### src/rtl/alarm_controller_if.sv
// Sensor/actuator bundle between the anti-theft controller and the vehicle.
// The master side supplies the debounced switch inputs; the slave side
// (the controller) returns the armed, siren and status LED indications.
interface alarm_controller_if;
    logic ignition;
    logic door_driver;
    logic door_pass;
    logic armed;
    logic siren;
    logic status_led;

    modport master (
        output ignition,
        output door_driver,
        output door_pass,
        input  armed,
        input  siren,
        input  status_led
    );

    modport slave (
        input  ignition,
        input  door_driver,
        input  door_pass,
        output armed,
        output siren,
        output status_led
    );
endinterface

### src/rtl/alarm_controller.sv
// Arming/alarm state machine of the anti-theft system.
// Contains a one-second tick prescaler and a countdown timer. The timer is
// loaded on entry to a timed state and decremented on each tick; a state
// exits on the edge where tick is high and the timer reads 1.
module alarm_controller #(
    parameter int TICK_DIV    = 100,
    parameter int T_ARM       = 6,
    parameter int T_DRIVER    = 8,
    parameter int T_PASSENGER = 15,
    parameter int T_ALARM     = 10,
    parameter int CNT_W       = 4
) (
    input logic                clock,
    input logic                reset,
    alarm_controller_if.slave  bus_if
);

    localparam int PW = (TICK_DIV > 2) ? $clog2(TICK_DIV) : 1;

    typedef enum logic [2:0] {
        S_DISARMED   = 3'd0,
        S_WAIT_OPEN  = 3'd1,
        S_WAIT_CLOSE = 3'd2,
        S_ARMING     = 3'd3,
        S_ARMED      = 3'd4,
        S_TRIGGERED  = 3'd5,
        S_ALARM      = 3'd6
    } state_t;

    state_t            state_q;
    state_t            state_d;
    logic [PW-1:0]     presc_q;
    logic [PW-1:0]     presc_d;
    logic [CNT_W-1:0]  timer_q;
    logic [CNT_W-1:0]  timer_d;
    logic              led_q;
    logic              led_d;

    logic              tick_s;
    logic              expire_s;
    logic              door_open_s;
    logic              entering_s;
    logic              timed_next_s;
    logic              alarm_hold_s;
    logic              armed_s;
    logic              siren_s;

    assign tick_s       = (presc_q == PW'(TICK_DIV - 1));
    assign expire_s     = tick_s && (timer_q == CNT_W'(1));
    assign door_open_s  = bus_if.door_driver || bus_if.door_pass;
    assign entering_s   = (state_d != state_q);
    assign timed_next_s = (state_d == S_ARMING) || (state_d == S_ARMED) ||
                          (state_d == S_TRIGGERED) || (state_d == S_ALARM);
    // An open door during ALARM keeps the siren countdown pinned at full length.
    assign alarm_hold_s = (state_q == S_ALARM) && (state_d == S_ALARM) && door_open_s;

    // State, prescaler, timer and LED registers with asynchronous reset.
    always_ff @(posedge clock or posedge reset) begin
        if (reset) begin
            state_q <= S_DISARMED;
            presc_q <= {PW{1'b0}};
            timer_q <= {CNT_W{1'b0}};
            led_q   <= 1'b0;
        end else begin
            state_q <= state_d;
            presc_q <= presc_d;
            timer_q <= timer_d;
            led_q   <= led_d;
        end
    end

    // Next-state logic; ignition overrides every door and timer event.
    always_comb begin
        state_d = state_q;
        if (bus_if.ignition) begin
            state_d = S_DISARMED;
        end else begin
            case (state_q)
                S_DISARMED: state_d = S_WAIT_OPEN;
                S_WAIT_OPEN: begin
                    if (bus_if.door_driver) state_d = S_WAIT_CLOSE;
                    else                    state_d = state_q;
                end
                S_WAIT_CLOSE: begin
                    if (!bus_if.door_driver) state_d = S_ARMING;
                    else                     state_d = state_q;
                end
                S_ARMING: begin
                    if (door_open_s)   state_d = S_WAIT_CLOSE;
                    else if (expire_s) state_d = S_ARMED;
                    else               state_d = state_q;
                end
                S_ARMED: begin
                    if (door_open_s) state_d = S_TRIGGERED;
                    else             state_d = state_q;
                end
                S_TRIGGERED: begin
                    if (expire_s) state_d = S_ALARM;
                    else          state_d = state_q;
                end
                S_ALARM: begin
                    if (door_open_s)   state_d = state_q;
                    else if (expire_s) state_d = S_ARMED;
                    else               state_d = state_q;
                end
                default: state_d = S_DISARMED;
            endcase
        end
    end

    // Prescaler, timer and LED next values derived from the transition taken.
    always_comb begin
        presc_d = tick_s ? {PW{1'b0}} : presc_q + PW'(1);
        timer_d = timer_q;
        led_d   = 1'b0;

        if ((entering_s && timed_next_s) || alarm_hold_s) begin
            presc_d = {PW{1'b0}};
        end else begin
            presc_d = tick_s ? {PW{1'b0}} : presc_q + PW'(1);
        end

        if (entering_s) begin
            case (state_d)
                S_ARMING:    timer_d = CNT_W'(T_ARM);
                S_TRIGGERED: timer_d = bus_if.door_driver ? CNT_W'(T_DRIVER)
                                                          : CNT_W'(T_PASSENGER);
                S_ALARM:     timer_d = CNT_W'(T_ALARM);
                default:     timer_d = {CNT_W{1'b0}};
            endcase
        end else if (alarm_hold_s) begin
            timer_d = CNT_W'(T_ALARM);
        end else if (tick_s && (timer_q != {CNT_W{1'b0}})) begin
            timer_d = timer_q - CNT_W'(1);
        end else begin
            timer_d = timer_q;
        end

        case (state_d)
            S_ARMED: begin
                if (entering_s)  led_d = 1'b1;
                else if (tick_s) led_d = ~led_q;
                else             led_d = led_q;
            end
            S_TRIGGERED: led_d = 1'b1;
            S_ALARM:     led_d = 1'b1;
            default:     led_d = 1'b0;
        endcase
    end

    // Moore output decode from the state register.
    always_comb begin
        armed_s = 1'b0;
        siren_s = 1'b0;
        case (state_q)
            S_ARMED:     armed_s = 1'b1;
            S_TRIGGERED: armed_s = 1'b1;
            S_ALARM: begin
                armed_s = 1'b1;
                siren_s = 1'b1;
            end
            default: begin
                armed_s = 1'b0;
                siren_s = 1'b0;
            end
        endcase
    end

    assign bus_if.armed      = armed_s;
    assign bus_if.siren      = siren_s;
    assign bus_if.status_led = led_q;

endmodule

### src/flat_wrapper.sv
// flat-port wrapper written by rule: the top's interface ports become plain ports
module alarm_controller_flat 
#(
    parameter int TICK_DIV    = 100,
    parameter int T_ARM       = 6,
    parameter int T_DRIVER    = 8,
    parameter int T_PASSENGER = 15,
    parameter int T_ALARM     = 10,
    parameter int CNT_W       = 4
)
  (clock, reset, bus_if_ignition, bus_if_door_driver, bus_if_door_pass, bus_if_armed, bus_if_siren, bus_if_status_led);
  alarm_controller_if bus_if_i ();
  input logic clock;
  input logic reset;
  input wire logic [$bits(bus_if_i.ignition)-1:0] bus_if_ignition;
  input wire logic [$bits(bus_if_i.door_driver)-1:0] bus_if_door_driver;
  input wire logic [$bits(bus_if_i.door_pass)-1:0] bus_if_door_pass;
  output wire logic [$bits(bus_if_i.armed)-1:0] bus_if_armed;
  output wire logic [$bits(bus_if_i.siren)-1:0] bus_if_siren;
  output wire logic [$bits(bus_if_i.status_led)-1:0] bus_if_status_led;
  assign bus_if_i.ignition = bus_if_ignition;
  assign bus_if_i.door_driver = bus_if_door_driver;
  assign bus_if_i.door_pass = bus_if_door_pass;
  assign bus_if_armed = bus_if_i.armed;
  assign bus_if_siren = bus_if_i.siren;
  assign bus_if_status_led = bus_if_i.status_led;
  alarm_controller #(.TICK_DIV(TICK_DIV), .T_ARM(T_ARM), .T_DRIVER(T_DRIVER), .T_PASSENGER(T_PASSENGER), .T_ALARM(T_ALARM), .CNT_W(CNT_W)) u_core (.clock(clock), .reset(reset), .bus_if(bus_if_i));
endmodule
### config.mk
export PLATFORM = ihp-sg13g2
export DESIGN_NAME = alarm_controller_flat
export DESIGN_NICKNAME = d
export VERILOG_FILES = /design/src/rtl/alarm_controller_if.sv /design/src/rtl/alarm_controller.sv /design/src/flat_wrapper.sv
export SDC_FILE = /design/constraint.sdc
export NUM_CORES = 1
export LEC_CHECK = 0
export CAP_MARGIN = 30
export CELL_PAD_IN_SITES_DETAIL_PLACEMENT = 0
export CELL_PAD_IN_SITES_GLOBAL_PLACEMENT = 1
export CORE_AREA = 18 18 81 84
export CTS_CLUSTER_SIZE = 6
export DETAILED_ROUTE_END_ITERATION = 16
export DIE_AREA = 0 0 99 102
export DONT_BUFFER_PORTS = 1
export PLACE_DENSITY_LB_ADDON = 0.1
export SLEW_MARGIN = 20
export SYNTH_ARGS = -nofsm -noshare
export SYNTH_HDL_FRONTEND = slang
export SYNTH_SLANG_ARGS = --single-unit
### constraint.sdc
create_clock -name clock -period 5.28 [get_ports clock]
set_input_delay 0.528 -clock clock [delete_from_list [all_inputs] [get_ports clock]]
set_output_delay 0.528 -clock clock [all_outputs]
set_load 0.005 [all_outputs]
Yosys cells after proc, flatten, opt, wreduce, memory -nomap -nowiden. Index checks and enable logic that the tools add are counted.

Register bits: 15. Output and inout bits: 3. Word-level logic and storage cells: 57.

$add $sub $neg: 2. Equality and inequality tests: 14. Muxes and demuxes: 21. Bitwise logic cells: 1. Reduce and logical (&&, ||, !) cells: 15.

Operators by type and width (number): $mux W3 (9); $pmux W3 S7 (1); $eq A3 B3 Y1 const B (6); $mux W7 (2); $mux W4 (3); $pmux W4 S3 (1); $eq A3 B2 Y1 const B (3); $add A7 B1 Y7 const B (1); $eq A7 B7 Y1 const B (1); $logic_and A1 B1 Y1 (5); $logic_or A1 B1 Y1 (5); $eq A4 B1 Y1 const B (1); $mux W1 (4); $reduce_bool A4 Y1 (1); $sub A4 B1 Y4 const B (1); $eq A3 B1 Y1 const B (1); $logic_not A3 Y1 (1); $ne A3 B1 Y1 const B (1); $ne A3 B3 Y1 (1); $reduce_bool A3 Y1 (1); $reduce_or A3 Y1 (1); $pmux W1 S2 (1); $reduce_or A2 Y1 (1); $not A1 Y1 (1).

Logic depth before layout (Yosys ltp). Gate-level depths: netlist (run 1).

Depth after elaboration: 13. Depth in mapped cells: 9.

Worst setup path after synthesis (run 1). Ideal clock, no wire load.

Path kind: input-to-reg. Start: input bus_if_door_driver. End: register u_core.presc_q[2]. Data arrival time: 1.747 ns. Slack: 3.398 ns. Cell stages on the path: 8. Path buffers: 2. Cell sequence: buf_1 nor2_1 nand4_1 a221oi_1 a221oi_1 buf_4 a22oi_1 nor3_1.

Longest elaborated chain between the ends: 11. Elaborated cells on any way between the ends: 21. Classes of those cells: eq/ne: 5; mux: 8; reduce/logical: 8.

Ends and longest elaborated chain: start: declaration (RTL line flat_wrapper.sv:16) `input wire logic [$bits(bus_if_i.door_driver)-1:0] bus_if_door_driver;`; $logic_or A1 B1 Y1 (RTL line alarm_controller.sv:50) `assign door_open_s = bus_if.door_driver || bus_if.door_pass;`; $mux W3, on equally long branches (RTL line alarm_controller.sv:102, alarm_controller.sv:89, alarm_controller.sv:94); $pmux W3 S7 (RTL line alarm_controller.sv:78) `case (state_q)`; $mux W3 (RTL line alarm_controller.sv:75) `if (bus_if.ignition) begin`; $eq A3 B2 Y1 or $eq A3 B3 Y1 (tied branches) (RTL line alarm_controller.sv:52) `assign timed_next_s = (state_d == S_ARMING) || (state_d == S_ARMED) ||`; $logic_or A1 B1 Y1 (2 in series) (RTL line alarm_controller.sv:52); $logic_or A1 B1 Y1 (RTL line alarm_controller.sv:53) `(state_d == S_TRIGGERED) || (state_d == S_ALARM);`; $logic_and A1 B1 Y1 (RTL line alarm_controller.sv:117) `if ((entering_s && timed_next_s) || alarm_hold_s) begin`; $logic_or A1 B1 Y1 (*) (RTL line alarm_controller.sv:117); $mux W7 (*) (RTL line alarm_controller.sv:117); via u_core.presc_d[2] (RTL line alarm_controller.sv:33) `logic [PW-1:0] presc_d;`; end signal: assignment (RTL line alarm_controller.sv:61) `presc_q <= {PW{1'b0}};`; end signal: assignment (RTL line alarm_controller.sv:66) `presc_q <= presc_d;`; end: declaration (RTL line alarm_controller.sv:32) `logic [PW-1:0] presc_q;`.

The timed path passes the listed nets; every way through them passes the cells marked *. A chain may end at the register's enable or synchronous reset.

Worst setup path after layout (run 1).
Start: register u_core.presc_q[0]. End: register u_core.presc_q[2].

Longest elaborated chain between the ends: 13. Elaborated cells on any way between the ends: 23. Classes of those cells: add/sub: 1; eq/ne: 6; mux: 8; reduce/logical: 8.

Ends and longest elaborated chain: $eq A7 B7 Y1 (RTL line alarm_controller.sv:48) `assign tick_s = (presc_q == PW'(TICK_DIV - 1));`; $logic_and A1 B1 Y1 (RTL line alarm_controller.sv:49) `assign expire_s = tick_s && (timer_q == CNT_W'(1));`; $mux W3 (RTL line alarm_controller.sv:90, alarm_controller.sv:103); $mux W3, on equally long branches (RTL line alarm_controller.sv:102, alarm_controller.sv:89); $pmux W3 S7 (RTL line alarm_controller.sv:78); $mux W3 (RTL line alarm_controller.sv:75); $eq A3 B2 Y1 or $eq A3 B3 Y1 (tied branches) (RTL line alarm_controller.sv:52); $logic_or A1 B1 Y1 (2 in series) (RTL line alarm_controller.sv:52); $logic_or A1 B1 Y1 (RTL line alarm_controller.sv:53); $logic_and A1 B1 Y1 (RTL line alarm_controller.sv:117); $logic_or A1 B1 Y1 (RTL line alarm_controller.sv:117); $mux W7 (*) (RTL line alarm_controller.sv:117); via u_core.presc_d[2] (RTL line alarm_controller.sv:33).

Marks and branches as above.

==> impl_metrics.csv, run 1 <==
group,metric,value,unit
global_route,antenna_found_initial,0,
final_layout,multi_input_area,954,sq um
route,drt_wl_total,2920,um
sta,rsz0062_at_grt,"false",
synthesis,yosysWarnings,1,
clocking,cts_resized,0,
clocking,cts.clk_slew.worst_paths,50,ps
global_route,grt_pass1_wl,4940,um
setup_path,path_max_fanout,7,
setup_path,end_kind,"flop",
route,drc,0,
clocking,htree_levels,2,
clocking,clock_latency,180,ps
final_layout,layout.nets,140,
global_route,grt-ovfl-total,0,
clocking,hold_buffers,0,
setup_path,start_kind,"flop",
hold_path,min_to,"u_core.presc_q[0]",
power,p_per_area,161,nW/um^2
sta,drv_fanout,0,
place,gp_congestion,0.465,
floorplanning,dieHeight,102,um
route,metal2_length,1540,um
synthesis,avgSynthCellArea,14.2,sq um
run,maxCapViolCount,0,
sta,period_minus_slack,1750,ps
floorplanning,tapcell.inserted,0,
route,wl_metal4,30,um
hold_path,holdPathStages,1,
route,drt_iter0_drc,36,
floorplanning,start_util,44.5,%
hold_path,hold_path.class,"reg2reg",
synthesis,synthesis.nets,131,
place,dp_hpwl,2260,um
sta,fin_skew,1.93,ps
setup_path,arrival,1810,ps
setup_path,rr_startpoint,"u_core.presc_q[0]",
route,routed-via-count,874,
final_layout,drive_gt1_share,6.72,%
sta,setup_viol,0,
power,power.total,297,uW
floorplanning,dieWidth,99,um
run_status,status,"completed",
global_route,grt_usage,4.56,%
power,p_leak,138,nW
global_route,grt_pass1_vias,902,
sta,report.final.hold_viol_count,0,
clocking,numCtsBuffers,5,
final_layout,n_antenna_cell,0,
synthesis,synthDistinctLibCells,29,
sta,relSlewSlack,82.7,%
place,portBuffers,0,
sta,setup_tns,0,ps
clocking,cts_setup_buffers,0,
route,dr.pass1.iters,4,
place,dp_slack,3340,ps
synthesis,synth_seq_area_share,41.2,%
global_route,grt_max_degree,10,
route,antenna_left,0,
synthesis,yosysTopAreaCellShare,41.2,%
setup_path,reg2regPathDepth,7,
place,place_area,1790,sq um
route,route.metal3.wl,1340,um
clocking,cts_tree,"built",
hold_path,hp-start,"u_core.presc_q[0]",
power,vdd_drop_max,1650,uV
synthesis,yosys.area.top_type,"dfrbpq_1",
synthesis,ys_seq_elements,15,
floorplanning,die_area,10100,sq um
floorplanning,rows,17,
final_layout,mostFrequentLayoutCell,"nor2_1",
clocking,clkSinkCount,15,
place,place_inst,128,
setup_path,reg2reg_to,"u_core.presc_q[2]",
route,topRoutingLayerUsed,"Metal4",
route,wl_per_cell,21.8,um
clocking,clock-root-buffer,"buf_2",
floorplanning,io_pins,8,
final_layout,area_delta_synth_final,3.25,%
sta,finalMaxSlewViolations,0,
final_layout,stdcell_count,134,
setup_path,path_class,"reg2reg",
route,via_per_inst,6.52,
synthesis,netlist_area,1790,sq um
sta,finalCritPeriodShare,33.1,%
clocking,cts_max_path_buffers,2,
sta,worstMarginPinSlew,433,ps
sta,timing.final.ws_setup,3530,ps
sta,holdWs,339,ps
floorplanning,design.core.area,4010,sq um
final_layout,utilization,46.0,%
final_layout,final_area,1840,sq um
final_layout,layout_common_cells,"nor2_1, dfrbpq_1, inv_1",
final_layout,fill_cells,264,
sta,fmax,572,MHz
final_layout,regArea,735,sq um
setup_path,r2r_setup_slack,3530,ps
setup_path,cp.required,5340,ps
synthesis,synth_area_leaders,"dfrbpq_1, nor2_1, a221oi_1",
synthesis,synth_cells,126,
-- how the worst max path moves through the flow --
stage,startpoint,end
floorplan,bus_if_door_driver,u_core.presc_q[2]
global placement,bus_if_door_driver,u_core.presc_q[2]
detailed placement,bus_if_door_driver,u_core.presc_q[2]
CTS,u_core.presc_q[0],u_core.presc_q[2]
global route,u_core.presc_q[0],u_core.presc_q[2]
finish,u_core.presc_q[0],u_core.presc_q[2]
-- per-layer routing --
metal	vias to the layer above	GRT usage [%]
Metal3	10	7.80
Metal4	0	0
Metal1	461	-
Metal2	403	10.7
Metal5	-	0
-- final cells by class --
cell class	count	share of cell area, %
repair buffers	6	2.36
multi-input cells	96	51.8
clock inverters	1	0.295
flip-flops and latches	15	39.9
clock buffers	5	2.46
inverters	11	3.25
-- cell usage after synthesis (all sizes together) --
| library cell | count |
|---|---|
| nor2b | 8 |
| nand3b | 2 |
| or3 | 4 |
| a22oi | 3 |
| and4 | 1 |
| nand3 | 3 |
| o21ai | 8 |
| nor3 | 7 |
| a21oi | 6 |
| and2 | 4 |
| and3 | 1 |
| nand2b | 5 |
| xor2 | 2 |
| nand4 | 2 |
| xnor2 | 4 |
| buf | 4 |
| nor4 | 3 |
| nand2 | 7 |
| a21o | 1 |
| or2 | 3 |
| a221oi | 5 |
| nor2 | 17 |
| inv | 11 |
| dfrbpq | 15 |
-- registers in the layout, indices dropped and copies added (netlist names) --
signal                    flops
u_core.bus_if.status_led      1
u_core.state_q                3
u_core.timer_q                4
u_core.presc_q                7
-- critical path, cell delays in order (launching register included) --
cell and delay, ps:
dfrbpq_1 240, nand2_2 90, nor4_2 200, nand4_1 140
a221oi_1 360, a221oi_1 220, a22oi_1 270, nor3_1 90
-- report_power, final --
group / internal (mW) / switching [mW]
Sequential: 0.188 / 0.0163
Clock: 0.0192 / 0.0245
Combinational: 0.0239 / 0.0248
-- kinds of logic after synthesis --
| group | after synthesis | synth area share, % |
|---|---|---|
| flops | 15 | 41.2 |
| buf+inv | 15 | 5.39 |
| compound gates | 23 | 13.7 |
| simple gates | 67 | 34.9 |
| xor+xnor | 6 | 4.88 |
Power figures use the tool's default switching activity.
==> inputs of run 2 (changes only) <==
--- a/config.mk
+++ b/config.mk
@@ -8,10 +8,10 @@
 export CAP_MARGIN = 30
 export CELL_PAD_IN_SITES_DETAIL_PLACEMENT = 0
 export CELL_PAD_IN_SITES_GLOBAL_PLACEMENT = 1
-export CORE_AREA = 18 18 81 84
+export CORE_MARGIN = 18
+export CORE_UTILIZATION = 44
 export CTS_CLUSTER_SIZE = 6
 export DETAILED_ROUTE_END_ITERATION = 16
-export DIE_AREA = 0 0 99 102
 export DONT_BUFFER_PORTS = 1
 export PLACE_DENSITY_LB_ADDON = 0.1
 export SLEW_MARGIN = 20
==> constraint.sdc (replaced) <==
create_clock -name clock -period 1.5 [get_ports clock]
set_input_delay 0.15 -clock clock [delete_from_list [all_inputs] [get_ports clock]]
set_output_delay 0.15 -clock clock [all_outputs]
set_load 0.005 [all_outputs]
==> impl_metrics.csv, run 2 (synthesis results as in run 1) <==
group,metric,value,unit
global_route,grt_usage,5.10,%
sta,finalCritPeriodShare,108,%
setup_path,path_class,"reg2reg",
floorplanning,dieWidth,99.7,um
floorplanning,tapcell.inserted,0,
setup_path,end_kind,"flop",
setup_path,path_max_fanout,7,
sta,relSlewSlack,91.1,%
hold_path,holdPathStages,1,
global_route,grt_max_degree,10,
power,vdd_drop_max,4460,uV
clocking,htree_levels,2,
route,routed-via-count,953,
sta,drv_fanout,0,
hold_path,hold_path.class,"in2reg",
final_layout,mostFrequentLayoutCell,"buf_1",
final_layout,drive_gt1_share,13.2,%
place,gp_congestion,0.452,
final_layout,largest_reg_flops,7,
sta,rsz0062_at_grt,"true",
clocking,clock_latency,180,ps
route,drt_iter0_drc,62,
hold_path,hp-start,"bus_if_ignition",
floorplanning,rows,16,
final_layout,top_register,"u_core.presc_q",
sta,period_minus_slack,1620,ps
setup_path,arrival,1680,ps
final_layout,utilization,52.9,%
clocking,cts.clk_slew.worst_paths,50,ps
floorplanning,design.core.area,3830,sq um
run_status,violations,"negative setup slack",
route,drt_wl_total,3320,um
setup_path,critPathSlowestCell,"a221oi_1",
route,dr.pass1.iters,4,
floorplanning,start_util,46.6,%
sta,fmax,617,MHz
place,dp_hpwl,2430,um
final_layout,layout_common_cells,"buf_1, nor2_1, dfrbpq_1",
route,route.metal3.wl,1340,um
sta,setup_viol,12,
setup_path,reg2regPathDepth,10,
setup_path,critPathMaxStageDelay,250,ps
sta,holdWs,26.9,ps
setup_path,cp_cell_sequence,"nand3b_1, nor4_2, buf_1, nand4_1, a221oi_1, a221oi_1, buf_1, a22oi_1, buf_4, nor3_2",
route,wl_metal4,158,um
final_layout,n_antenna_cell,0,
setup_path,start_kind,"flop",
sta,finalMaxSlewViolations,0,
run,maxCapViolCount,0,
sta,fin_skew,6.26,ps
sta,report.final.hold_viol_count,0,
global_route,grt_pass1_wl,5310,um
setup_path,rr_startpoint,"u_core.presc_q[6]",
route,wl_per_cell,21.9,um
global_route,grt_pass1_vias,933,
global_route,grt-ovfl-total,0,
clocking,cts_tree,"built",
sta,worstMarginPinSlew,224,ps
clocking,numCtsBuffers,5,
clocking,cts_max_path_buffers,2,
power,p_per_area,548,nW/um^2
floorplanning,io_pins,8,
place,portBuffers,0,
clocking,clock-root-buffer,"buf_2",
route,metal2_length,1820,um
floorplanning,dieHeight,99.7,um
floorplanning,die_area,9940,sq um
clocking,clkSinkCount,15,
final_layout,reg_top3,"u_core.presc_q: 7 flops, u_core.timer_q: 4 flops, u_core.state_q: 3 flops",
final_layout,layout.nets,158,
run_status,status,"finished, violations left",
route,antenna_left,0,
sta,timing.final.ws_setup,-119,ps
setup_path,crit_path_start,"u_core.presc_q[6]",
power,p_leak,119,nW
global_route,antenna_found_initial,0,
final_layout,area_delta_synth_final,13.6,%
route,via_per_inst,6.27,
setup_path,cp.required,1560,ps
route,drc,0,
-- run 2: per-stage QoR --
stage          std cells  setup TNS [ps]  power [mW]  setup WS, ps  cell area [sq um]
3_5_place_dp         138            -184       0.927         -42.5               1870
4_1_cts              145               0        1.08          12.3               1930
3_3_place_gp         138               0       0.923          51.7               1870
5_1_grt              152           -2670        1.17          -250               2030
6_report             152           -1060        1.11          -119               2030
2_1_floorplan        126            -909       0.870          -126               1790
-- run 2: power breakdown --
| group | internal, mW | switching (mW) |
|---|---|---|
| Sequential | 0.664 | 0.0452 |
| Clock | 0.0677 | 0.0883 |
| Combinational | 0.124 | 0.122 |
| Total | 0.856 | 0.255 |
-- run 2: layout make-up --
cell class              count  area [sq um]
repair buffers             24           198
multi-input cells          96           983
fillers                   230          1800
clock inverters             1          5.44
flip-flops and latches     15           737
clock buffers               5          45.4
inverters                  11          59.9
-- run 2: critical path, delay by kind of cell, from the launching register on --
kind	cells	cell delay (ps)
compound gates	3	500
buf+inv	3	360
flops	1	190
simple gates	4	440
-- run 2: worst paths after layout --
path | end | slack, ps
max in group asynchronous | u_core.bus_if.status_led | 940
max reg2reg | u_core.presc_q[5] | -120
min in group asynchronous | u_core.state_q[0] | 280
max | u_core.presc_q[5] | -120
min reg2reg | u_core.presc_q[3] | 380
min | u_core.state_q[0] | 30
-- run 2: per-layer routing --
metal   track usage (%)  part of all wire (%)
Metal2             13.9                    55
Metal5                0                     0
Metal3             7.22                    40
Metal4            0.101                   4.8
-- run 2: what timing repair did --
action | 4_1_cts | 5_1_grt
hold buffers | 0 | 1
setup buffers | 1 | 7
setup endpoints to repair | 8 | 12
gates resized for setup | 1 | 8
endpoints found under the hold margin | 0 | 1
pin swaps | 1 | 7
